### src/rtl/tick_sched_pkg.sv
// Shared types and constants for the processor tick scheduler.
package tick_sched_pkg;

  typedef enum logic [1:0] {
    ST_IDLE  = 2'd0,
    ST_RUN   = 2'd1,
    ST_BURST = 2'd2,
    ST_STEP  = 2'd3
  } state_t;

  localparam logic [1:0] MODE_HALT  = 2'b00;
  localparam logic [1:0] MODE_RUN   = 2'b01;
  localparam logic [1:0] MODE_BURST = 2'b10;

  localparam logic [31:0] DEFAULT_DIV = 32'h00FF_FFFF;

endpackage

### src/rtl/tick_scheduler_step_sync.sv
// Push-button synchronizer: two metastability flops plus an edge flop,
// producing a one-cycle pulse on each synchronized rising edge.
module step_sync (
  input  logic clock_in,
  input  logic reset_n,
  input  logic async_in,
  output logic rise_out
);

  logic s1;
  logic s2;
  logic s3;

  always_ff @(posedge clock_in or negedge reset_n) begin
    if (!reset_n) begin
      s1 <= 1'b0;
      s2 <= 1'b0;
      s3 <= 1'b0;
    end else begin
      s1 <= async_in;
      s2 <= s1;
      s3 <= s2;
    end
  end

  assign rise_out = s2 & ~s3;

endmodule

### src/rtl/tick_scheduler.sv
// Tick scheduler: programmable divider and mode FSM gating the processor
// step-enable (halt, free-run, N-tick burst, single manual step).
//
//   state    | meaning
//   ---------+---------------------------------------------------------
//   ST_IDLE  | halted, divider held at 0, new divide value applied at once
//   ST_RUN   | free-running, one tick per div_active+1 cycles
//   ST_BURST | ticking until 'remaining' reaches 0
//   ST_STEP  | single-cycle manual step, tick_out high
module tick_scheduler #(
  parameter int unsigned      CNT_W       = 32,
  parameter logic [CNT_W-1:0] DEFAULT_DIV = CNT_W'(tick_sched_pkg::DEFAULT_DIV),
  parameter int unsigned      BURST_W     = 8
) (
  input  logic               clock_in,
  input  logic               reset_n,
  input  logic [1:0]         mode,
  input  logic               start,
  input  logic [BURST_W-1:0] burst_len,
  input  logic               cfg_we,
  input  logic [CNT_W-1:0]   cfg_div,
  input  logic               step_btn,
  output logic               tick_out,
  output logic               busy,
  output logic [CNT_W-1:0]   div_active
);

  import tick_sched_pkg::*;

  state_t             state;
  logic [CNT_W-1:0]   cnt;
  logic [CNT_W-1:0]   div_pending;
  logic [BURST_W-1:0] remaining;
  logic               step_rise;
  logic               terminal;
  logic [CNT_W-1:0]   div_next;
  logic               burst_abort;

  step_sync u_step_sync (
    .clock_in (clock_in),
    .reset_n  (reset_n),
    .async_in (step_btn),
    .rise_out (step_rise)
  );

  assign terminal    = (cnt == div_active);
  // A write landing on the terminal edge takes effect for the very next period.
  assign div_next    = cfg_we ? cfg_div : div_pending;
  assign burst_abort = (mode != MODE_BURST) && (mode != MODE_RUN);

  always_ff @(posedge clock_in or negedge reset_n) begin
    if (!reset_n) begin
      state       <= ST_IDLE;
      cnt         <= '0;
      div_active  <= DEFAULT_DIV;
      div_pending <= DEFAULT_DIV;
      remaining   <= '0;
      tick_out    <= 1'b0;
      busy        <= 1'b0;
    end else begin
      if (cfg_we) div_pending <= cfg_div;
      tick_out <= 1'b0;

      case (state)
        ST_IDLE: begin
          cnt        <= '0;
          div_active <= div_next;
          if (mode == MODE_RUN) begin
            state <= ST_RUN;
            busy  <= 1'b1;
          end else if (start && (mode == MODE_BURST) && (burst_len != '0)) begin
            state     <= ST_BURST;
            busy      <= 1'b1;
            remaining <= burst_len;
          end else if (step_rise) begin
            state    <= ST_STEP;
            busy     <= 1'b1;
            tick_out <= 1'b1;
          end else begin
            busy <= 1'b0;
          end
        end

        ST_RUN: begin
          if (mode != MODE_RUN) begin
            state <= ST_IDLE;
            busy  <= 1'b0;
            cnt   <= '0;
          end else if (terminal) begin
            cnt        <= '0;
            tick_out   <= 1'b1;
            div_active <= div_next;
          end else begin
            cnt <= cnt + CNT_W'(1);
          end
        end

        ST_BURST: begin
          if (burst_abort) begin
            state     <= ST_IDLE;
            busy      <= 1'b0;
            cnt       <= '0;
            remaining <= '0;
          end else if (terminal) begin
            cnt        <= '0;
            tick_out   <= 1'b1;
            div_active <= div_next;
            remaining  <= remaining - BURST_W'(1);
            if (remaining == BURST_W'(1)) begin
              state <= ST_IDLE;
              busy  <= 1'b0;
            end
          end else begin
            cnt <= cnt + CNT_W'(1);
          end
        end

        ST_STEP: begin
          state <= ST_IDLE;
          busy  <= 1'b0;
          cnt   <= '0;
        end

        default: begin
          state <= ST_IDLE;
          busy  <= 1'b0;
          cnt   <= '0;
        end
      endcase
    end
  end

endmodule
### config.mk
export PLATFORM = ihp-sg13g2
export DESIGN_NAME = tick_scheduler
export DESIGN_NICKNAME = d
export VERILOG_FILES = /design/src/rtl/tick_sched_pkg.sv /design/src/rtl/tick_scheduler_step_sync.sv /design/src/rtl/tick_scheduler.sv
export SDC_FILE = /design/constraint.sdc
export NUM_CORES = 1
export LEC_CHECK = 0
export ABC_AREA = 1
export BUFFER_PORTS_ARGS = -buffer_cell sg13g2_buf_2
export CAP_MARGIN = 20
export CORE_MARGIN = 20
export CORE_UTILIZATION = 56
export DETAILED_ROUTE_END_ITERATION = 16
export GPL_TIMING_DRIVEN = 0
export PLACE_DENSITY = 0.81
export REMOVE_ABC_BUFFERS = 1
export SLEW_MARGIN = 5
export SYNTH_ARGS = -nofsm -noshare
export SYNTH_HDL_FRONTEND = slang
export SYNTH_SLANG_ARGS = --single-unit
export TNS_END_PERCENT = 30
### constraint.sdc
create_clock -name clock_in -period 2.87 [get_ports clock_in]
set_input_delay 0.287 -clock clock_in [delete_from_list [all_inputs] [get_ports clock_in]]
set_output_delay 0.287 -clock clock_in [all_outputs]
set_load 0.01 [all_outputs]
# Word-level counts from Yosys, hierarchy flattened
# Cells that the tools add are included.
dict set report word_totals {
  register_bits 111
  out_inout_bits 34
  word_cells 79
}
dict set report op_classes {
  addsub 2
  eq_ne 17
  mux 36
  bitwise_logic 2
  n_reduce_logical 12
}
# cell count
set ops {}
lappend ops {{two-way mux 32 bit} 7}
lappend ops {{case mux 32 bit (3 select lines)} 2}
lappend ops {{adder 32 x 1 -> 32 bit (second input constant)} 1}
lappend ops {{== test 32 bit} 1}
lappend ops {{two-way mux 8 bit} 4}
lappend ops {{case mux 8 bit (2 select lines)} 1}
lappend ops {{two-way mux 2 bit} 7}
lappend ops {{two-way mux 1 bit} 12}
lappend ops {{inequality test 2 bit (second input constant)} 6}
lappend ops {{== test 8 x 1 -> 1 bit (second input constant)} 1}
lappend ops {{case mux 2 bit (4 select lines)} 1}
lappend ops {{AND reduction 4 bit} 2}
lappend ops {{nonzero test 8 bit} 1}
lappend ops {{subtractor 8 x 1 -> 8 bit (second input constant)} 1}
lappend ops {{== test 2 bit (second input constant)} 3}
lappend ops {{inequality test 3 bit (second input constant)} 2}
lappend ops {{AND reduction 3 bit} 2}
lappend ops {{== test 2 x 1 -> 1 bit (second input constant)} 2}
lappend ops {{inequality test 4 bit (second input constant)} 1}
lappend ops {{case mux 1 bit (4 select lines)} 1}
lappend ops {{logical AND 1 bit} 3}
lappend ops {{case mux 1 bit (3 select lines)} 1}
lappend ops {{nonzero test 3 bit} 1}
lappend ops {{logical NOT 2 bit} 1}
lappend ops {{other kinds (5)} 5}

# Logic depth before layout (Yosys ltp)
# Gate-level depths: netlist of the first run.
dict set report logic_depth {
  word_depth 6
  depth_mapped 17
}

# By module
# A second synthesis of the first run with hierarchy kept.
dict set report hier_totals {
  cells_unflattened 535
  area_unflattened_um2 9162.3
}
# module n_inst cells_per_inst area_per_inst_um2
set by_module_without_submodules {}
lappend by_module_without_submodules {tick_scheduler 1 530 8997.2}
lappend by_module_without_submodules {step_sync 1 5 165.1}

# Worst setup path after synthesis of the first run
# OpenSTA, ideal clock, no wires.
dict set report synth_path {
  path_kind {register to register}
  startpoint {reg cnt[0]}
  endpoint {reg cnt[31]}
  setup_time_ps 120
  arrival_time_ps 2111
  t_required_ps 2750
  path_slack_ps 640
  path_stages_with_launch 16
  synth_period_minus_slack_ps 2230
  path_cell_list {dfrbpq_1 nand2_2 nor3_2 nand4_1 nor3_2 nand4_1 nor3_2 nand4_1 nor3_2 nand3_1 nor3_2 nand3_1 nor3_2 nand2_2 nand2b_2 nor2b_2}
}
dict set report synth_via {
  elab_chain_cells 4
  word_cells_on_any_way 6
  cone_classes {1 x add/sub; 1 x eq/ne; 4 x mux}
}
# element line_no
set synth_lines {}
lappend synth_lines {{from (decl)} tick_scheduler.sv:31} ;# logic [CNT_W-1:0] cnt;
lappend synth_lines {{from (signal assigned)} tick_scheduler.sv:94} ;# cnt <= cnt + CNT_W'(1);
lappend synth_lines {{from (signal assigned)} tick_scheduler.sv:114} ;# cnt <= cnt + CNT_W'(1);
lappend synth_lines {{adder 32 x 1 -> 32 bit / == test 32 bit (equally long branches)} {tick_scheduler.sv:94, tick_scheduler.sv:114, tick_scheduler.sv:46}}
lappend synth_lines {{two-way mux 32 bit *} {tick_scheduler.sv:89, tick_scheduler.sv:104}}
lappend synth_lines {{two-way mux 32 bit (on tied branches)} {tick_scheduler.sv:85, tick_scheduler.sv:99}}
lappend synth_lines {{case mux 32 bit (3 select lines) *} tick_scheduler.sv:64} ;# case (state)
# Every way passes the cells marked *; elsewhere a longest branch is shown, timed or not.
# A chain may end at the register's enable or synchronous reset.

# Worst setup path after layout of the first run
# Same ends and word-level chain as after synthesis.

==> impl_metrics.yaml, run 1 <==
layout:
  fin_util: 0.661
  seq_area_sq_um: 5440
  final_common_cell: "dfrbpq_1"
  nFillCells: 785
  area_growth_pct: 15.0
  nets: 718
  layout_common_cells: "dfrbpq_1, buf_2, inv_1, nor2_1, nand2_1"
  multiInputGateArea_sq_um: 3150
  antenna_cells: 0
  drive_gt1_frac: 0.169
cts:
  clk_pin_slew_worst_paths_ps: 40
  htree_levels: 4
  cts-resized-gates: 0
  cts_buffers: 17
  clock-sinks: 111
  cts_tree: "done"
  cts_max_path_buffers: 2
  root_buffer: "buf_4"
  clkLatencyLatePin_ps: 340
  hold_buffers: 0
setup_path:
  endpoint_kind: "register"
  critPathBufInv: 1
  cpMaxStageDelayCell: "dfrbpq_1"
  required_ps: 3090
  crit_top_cell: "nor3_2"
  cp.arrival_ps: 2850
  max_stage_delay_ps: 240
  worstPathCellList: "nand2_2 > nor3_2 > nand4_1 > nor3_2 > nand4_1 > nor3_2 > nand4_1 > nor3_2 > nand3_1 > nor3_2 > nand3_1 > buf_4 > nor3_2 > nand2_2 > nand2b_2 > nor2b_2"
  critical_path_class: "register to register"
  crit_family: "simple AND/OR/NAND/NOR gates"
  cp-start-kind: "register"
  worst-path-max-fanout: 5
detailed_routing:
  ant_nets: 0
  post_drt_via_cell_ratio: 6.16
  vias: 4125
  drcViolationCount: 0
  drt_wl_total_mm: 17.2
  drt_iter0_drc: 202
  dr.pass1.iters: 5
  wire_per_inst_um: 25.6
run:
  cap_viol_max_count: 0
run_status:
  failed_checks: "max-fanout violations"
  run_status: "finished with violations"
placement:
  port_buffers: 80
  gp_congestion: 0.504
  post-dp-hpwl_mm: 13.8
synthesis:
  ys_ff_latch: 111
  yosys_warnings: 1
  synth_area_leaders: "dfrbpq_1, nor2_1, inv_1"
  netlist_instances: 538
  yosys.area.top_type: "dfrbpq_1"
  syn-cell-area_sq_um: 9150
  avgSynthCellArea_sq_um: 17.0
  synth.top_cell.area_share: 0.594
  synth.distinct_cells: 28
  ys_seq_area_frac: 0.594
global_route:
  globalRouteTotalUtil: 0.0841
  overflow: 0
  antenna_found_initial: 0
  grt_max_degree: 17
  grt_pass1_wl_mm: 27.3
  first_global_vias: 4208
power_and_ir_drop:
  p_leak_uw: 0.395
  p_per_area_nw_per_um2: 403
  peakVddDrop_v: 0.00484
  power_uw: 4240
sta:
  tightest_slew_ps: 267
  drv_fanout: 1
  fin_tns_setup_ps: 0
  drv_slew: 0
  fin_crit_sh: 0.917
  finClkSkew_ps: 3.34
  hold_viol: 0
  rsz0062_at_grt: "no"
  period_needed_ps: 2630
  fmax_mhz: 380
  relSlewSlack: 0.893
  setup_viol_count_final: 0
floorplan:
  die_area_sq_um: 28200
  n_tap_cell: 0
  ios: 81
  die_y_um: 168
  fp.dieW_um: 168
  initial_core_util: 0.575
  coreArea_sq_um: 15900
  rows: 33
hold_path:
  hold_class: "input port to register"
[per-layer routing]
layer | GRT usage | up-vias | routed length, um
Metal5 | 0 | - | 4
Metal4 | 0.00145 | 2 | 808
Metal3 | 0.123 | 132 | 7050
Metal2 | 0.225 | 1879 | 9310
Metal1 | - | 2112 | -
[through the flow]
stage	cell area (sq um)	std cells	hold slack, ps	worst slack (ps)
CTS	10500	663	25.1	11.8
detailed placement	10100	644	189	32.9
finish	10500	670	39.6	238
global route	10500	670	3.57	5.05
floorplan	9020	520	184	640
global placement	9750	600	185	194
[cell families (layout without fill, tap and decap cells)]
| family | count (synthesis) | after routing | synth area share |
|---|---|---|---|
| multiplexers | 14 | 14 | 0.0278 |
| AND/OR/NAND/NOR | 201 | 201 | 0.185 |
| XOR/XNOR | 24 | 24 | 0.0381 |
| buffers and inverters | 97 | 229 | 0.0620 |
| flip-flops | 111 | 111 | 0.594 |
| AO/OA/AOI/OAI | 91 | 91 | 0.0935 |
[final timing paths]
| path | startpoint | to | slack (ps) | cells after the start |
|---|---|---|---|---|
| max reg2reg | cnt[0] | cnt[31] | 240 | 16 |
| min | step_btn | u_step_sync.s1 | 40 | 1 |
| min in group asynchronous | reset_n | div_pending[29] | 320 | 2 |
| max | cnt[0] | cnt[31] | 240 | 16 |
| max in group asynchronous | reset_n | u_step_sync.s2 | 1960 | 4 |
| min reg2reg | u_step_sync.s1 | u_step_sync.s2 | 200 | 0 |
[state kept, by name, indices dropped and copies added, names as in the netlist]
register / cells
cnt: 32
div_active: 32
div_pending: 32
remaining: 8
state: 2
busy: 1
tick_out: 1
u_step_sync.s1: 1
u_step_sync.s2: 1
u_step_sync.s3: 1
[power breakdown]
group | internal [uW] | switching (uW)
combinational | 354 | 488
clock | 422 | 343
sequential | 2490 | 139
total | 3270 | 970
[repair_timing]
| action | in CTS | in global routing |
|---|---|---|
| cloned | 0 | 0 |
| setup buffers | 1 | 7 |
| pin swaps | 1 | 6 |
| setup endpoints to repair | 3 | 8 |
[cell type report]
cell class,count,share of cell area
flip-flops and latches,111,0.516
clock inverters,1,0.000517
repair buffers,132,0.105
inverters,79,0.0415
clock buffers,17,0.0372
multi-input cells,330,0.299
[synthesized netlist by cell type]
cell type,number
and2_1,1
nor2b_2,1
nor3_1,28
nand3_1,6
nand2b_2,1
xnor2_1,8
a22oi_1,13
buf_1,18
o21ai_1,44
nand2_1,54
inv_4,1
nand4_1,11
nor2b_1,4
nor3_2,6
inv_1,77
inv_2,1
dfrbpq_1,111
nor2_1,75
nand2b_1,1
nand3b_1,1
nand2_2,4
a21o_1,2
xor2_1,16
and3_1,1
nor4_1,6
nor2_2,1
mux2_1,14
a21oi_1,32
(Power assumes the default switching activity.)
==> run 2, diff against run 1 <==
Settings changed: REMOVE_ABC_BUFFERS 1 to default.
==> impl_metrics.yaml, run 2 (same netlist as run 1, synthesis figures left out) <==
run_status:
  run_status: "finished with violations"
  failed_checks: "max-fanout violations"
setup_path:
  critical_path_class: "register to register"
  crit_top_cell: "nor3_2"
  cp-startpoint: "cnt[0]"
  cp.arrival_ps: 2910
  required_ps: 3090
  cpMaxStageDelayCell: "dfrbpq_1"
  cp-start-kind: "register"
  r2r-start: "cnt[0]"
  max_stage_delay_ps: 230
  worstPathCellList: "nand2_2 > nor3_2 > nand4_1 > nor3_2 > nand4_1 > nor3_2 > nand4_1 > nor3_2 > nand3_1 > nor3_2 > nand3_1 > buf_4 > nor3_2 > nand2_2 > nand2b_2 > nor2b_2"
  worst-path-max-fanout: 5
  reg2reg_depth: 16
  endpoint_kind: "register"
cts:
  clkLatencyLatePin_ps: 340
  htree_levels: 4
  cts_max_path_buffers: 2
  hold_buffers: 0
  root_buffer: "buf_4"
  clock-sinks: 111
  cts-resized-gates: 0
  clk_pin_slew_worst_paths_ps: 40
  cts_setup_buffers: 0
  cts_buffers: 17
  cts_tree: "done"
layout:
  area_growth_pct: 15.4
  fin_util: 0.663
  final_common_cell: "dfrbpq_1"
  post_layout_nonfiller_instances: 675
  layout_common_cells: "dfrbpq_1, buf_2, inv_1, nor2_1, buf_1"
  antenna_cells: 0
  drive_gt1_frac: 0.166
  top_regs: "cnt (32), div_active (32), div_pending (32)"
  nets: 723
detailed_routing:
  dr.pass1.iters: 4
  post_drt_via_cell_ratio: 6.10
  wire_per_inst_um: 26.8
  drt_iter0_drc: 260
  drcViolationCount: 0
  ant_nets: 0
  vias: 4116
  drt_wl_total_mm: 18.1
sta:
  period_needed_ps: 2690
  setup_viol_count_final: 0
  fin_tns_setup_ps: 0
  relSlewSlack: 0.884
  fin_crit_sh: 0.938
  finClkSkew_ps: 3.78
  drv_fanout: 1
  setup_slack_ps: 177
  hold_viol: 0
  drv_slew: 0
  fmax_mhz: 371
  tightest_slew_ps: 292
power_and_ir_drop:
  p_leak_uw: 0.391
  peakVddDrop_v: 0.00410
  p_per_area_nw_per_um2: 407
floorplan:
  die_y_um: 168
  rows: 33
  coreArea_sq_um: 15900
  fp.dieW_um: 168
  die_area_sq_um: 28200
  n_tap_cell: 0
  initial_core_util: 0.575
  ios: 81
hold_path:
  min_from: "step_btn"
  min_path_cells: 1
  hold_class: "input port to register"
global_route:
  first_global_vias: 4224
  antenna_found_initial: 0
  grt_pass1_wl_mm: 28.3
  overflow: 0
  grt_max_degree: 17
  globalRouteTotalUtil: 0.0881
placement:
  place_inst: 653
  dp_slack_ps: 163
  post-dp-hpwl_mm: 14.6
  gp_congestion: 0.519
  port_buffers: 79
run:
  cap_viol_max_count: 0
synthesis:
  synth_nets: 585
==> run 2: cell types whose count changed in the layout (fill, tap and decap cells not counted), sizes merged <==
cell  change
buf       +5
==> run 2: layout make-up <==
cell class / count / area, sq um
buffer: 18 / 131
clock inverter: 1 / 5.44
sequential: 111 / 5440
multi-input combinational: 330 / 3150
timing repair buffer: 119 / 1010
inverter: 79 / 437
fill: 786 / 5360
clock buffer: 17 / 392
==> run 2: routing by layer <==
metal | track usage | wire length (um)
Metal4 | 0 | 680
Metal3 | 0.137 | 8060
Metal5 | 0 | 0
Metal2 | 0.226 | 9340
==> run 2: power by group <==
group          total (uW)  internal (uW)  switching [uW]
clock                 773            422             350
combinational         889            362             527
sequential           2640           2490             143
==> run 2: worst max-delay path: cells and delay by family (launching register included) <==
family        cells  cell delay, ps
simple gates     15            2230
buf+inv           1             100
flops             1             230
==> run 2: path summary, 6_finish.rpt <==
path / end / slack, ps
min in group asynchronous: div_pending[20] / 430
max in group asynchronous: div_active[15] / 1900
setup reg to reg: cnt[31] / 180
hold reg to reg: u_step_sync.s2 / 200
hold / removal: u_step_sync.s1 / 40
setup / recovery: cnt[31] / 180
==> run 2: per-stage QoR <==
stage               cell area [sq um]  power [uW]  hold WS (ps)
floorplan                        9150        3110           184
global placement                 9870        3480           185
detailed placement              10100        3550           186
CTS                             10500        4320          24.2
global route                    10600        4480          11.6
finish                          10600        4300          35.6
==> run 3, diff against run 2 <==
Settings changed: CTS_CLUSTER_SIZE from default to 4, SYNTH_HIERARCHICAL from default to 1.
==> impl_metrics.yaml, run 3 <==
cts:
  htree_levels: 4
  clkLatencyLatePin_ps: 340
  cts_tree: "done"
  hold_buffers: 0
  cts_buffers: 17
  root_buffer: "buf_4"
  cts_max_path_buffers: 2
  clk_pin_slew_worst_paths_ps: 40
  cts-resized-gates: 0
  clock-sinks: 111
  cts_setup_buffers: 0
detailed_routing:
  dr.pass1.iters: 4
  drt_wl_total_mm: 18.3
  ant_nets: 0
  vias: 4111
  post_drt_via_cell_ratio: 6.14
  wire_per_inst_um: 27.4
  drcViolationCount: 0
  drt_iter0_drc: 191
setup_path:
  reg2reg_depth: 14
  cp.arrival_ps: 2820
  r2r-start: "cnt[0]"
  r2r-end: "cnt[31]"
  rrSetupSlack_ps: 270
  critical_path_class: "register to register"
  endpoint_kind: "register"
  cp-start-kind: "register"
  required_ps: 3090
  worst-path-max-fanout: 7
floorplan:
  die_area_sq_um: 28200
  coreArea_sq_um: 15900
  fp.dieW_um: 168
  initial_core_util: 0.575
  die_y_um: 168
  ios: 81
  rows: 33
  n_tap_cell: 0
power_and_ir_drop:
  p_per_area_nw_per_um2: 433
  power.internal_uw: 3410
  p_leak_uw: 0.399
  p_comb_frac: 0.239
  power_uw: 4570
  p_clk_frac: 0.169
  power_switching_uw: 1160
  pwr-share-seq: 0.592
  peakVddDrop_v: 0.00894
  p_sw_frac: 0.254
placement:
  gp_congestion: 0.519
  port_buffers: 79
  post-dp-hpwl_mm: 14.7
  postPlaceCellArea_sq_um: 10100
global_route:
  antenna_found_initial: 0
  grt_max_degree: 17
  grt_pass1_wl_mm: 28.7
  first_global_vias: 4264
  globalRouteTotalUtil: 0.0894
  overflow: 0
sta:
  setup_viol_count_final: 0
  hold_viol: 0
  fin_tns_setup_ps: 0
  fmax_mhz: 384
  fin_hold_ws_ps: 39.4
  rsz0062_at_grt: "no"
  relSlewSlack: 0.892
  drv_fanout: 1
  drv_slew: 0
  fin_crit_sh: 0.907
  finClkSkew_ps: 5.09
  tightest_slew_ps: 272
  period_needed_ps: 2600
synthesis:
  ys_seq_area_frac: 0.593
  netlist_instances: 535
  synth_area_leaders: "dfrbpq_1, nor2_1, o21ai_1"
  ys_ff_latch: 111
  syn-cell-area_sq_um: 9160
  synth_ff_type: "dfrbpq_1"
  ys_top_cells_by_count: "dfrbpq_1, inv_1, nor2_1, nand2_1, o21ai_1"
  yosys_warnings: 4
  avgSynthCellArea_sq_um: 17.1
  synth_most_common_cell: "dfrbpq_1"
  synth.distinct_cells: 25
  yosys.area.top_type: "dfrbpq_1"
  synth_nets: 582
  synth.top_cell.area_share: 0.593
layout:
  antenna_cells: 0
  multiInputGateArea_sq_um: 3190
  nets: 717
  area_growth_pct: 15.1
  drive_gt1_frac: 0.161
  seq_area_sq_um: 5440
  final_common_cell: "dfrbpq_1"
  fin_util: 0.662
  layout_common_cells: "dfrbpq_1, buf_2, inv_1, nor2_1, nand2_1"
  nFillCells: 754
  top_regs: "cnt (32), div_active (32), div_pending (32)"
  final_cell_area_sq_um: 10500
hold_path:
  min_to: "u_step_sync/s1"
  min_from: "step_btn"
  hold_class: "input port to register"
  min_path_cells: 1
run:
  cap_viol_max_count: 0
run_status:
  failed_checks: "max-fanout violations"
  run_status: "finished with violations"
[run 3: changes by cell type in the layout (fill, tap and decap cells not counted), moves of 4 or more]
cell,before,now
inv_1,78,74
o21ai_1,44,49
buf_1,57,53
nor2_1,75,65
[run 3: power by group through the flow]
| stage | Combinational [uW] | Clock, uW | Sequential [uW] |
|---|---|---|---|
| final | 1090 | 774 | 2710 |
| after global routing | 1220 | 837 | 2730 |
| after CTS | 1100 | 785 | 2710 |
| after detailed placement | 1090 | 0 | 2730 |
| after global placement | 1010 | 0 | 2720 |
| after floorplan | 629 | 0 | 2680 |
[run 3: layer usage]
metal   vias up  wire (um)  track usage
Metal5        -          0            0
Metal4        0        754      0.00485
Metal3      113       7380        0.128
Metal2     1889      10200        0.239
Metal1     2109          -            -
[run 3: cell families after synthesis]
group,after synthesis,share of synthesized area
buffers and inverters,92,0.0584
multiplexers,15,0.0297
AO/OA/AOI/OAI,95,0.0976
XOR/XNOR,27,0.0428
flip-flops,111,0.593
AND/OR/NAND/NOR,195,0.178
[run 3: worst max path at each step]
stage	from	endpoint	slack (ps)	cells after the start
after CTS	cnt[0]	cnt[31]	230	13
final	cnt[0]	cnt[31]	270	14
after floorplan	cnt[0]	cnt[31]	770	13
after global placement	cnt[0]	cnt[31]	390	13
after global routing	cnt[0]	cnt[31]	20	14
after detailed placement	cnt[0]	cnt[31]	300	13
[run 3: metrics by stage]
stage / setup slack [ps] / std cells
CTS: 227 / 666
global placement: 391 / 614
floorplan: 770 / 535
detailed placement: 301 / 648
finish: 267 / 669
global route: 22.1 / 669
[run 3: worst max-delay path, cell delays in order, from the launching register on]
cell      delay, ps
dfrbpq_1        220
nand2_2          80
nor3_2          140
nand4_1         210
nor3_2          160
nand4_1         200
nor3_2          160
nand4_1         280
nor3_2          170
nand4_1         200
buf_2           140
nor3_2          200
nand3_1         170
nand2b_2         50
nor2b_2         100
[run 3: area by class of cell]
cell class / instances / share of cell area
inverters: 75 / 0.0391
repair buffers: 116 / 0.0936
clock inverters: 1 / 0.000516
flip-flops and latches: 111 / 0.516
plain buffers: 17 / 0.0117
clock buffers: 17 / 0.0372
multi-input cells: 332 / 0.302
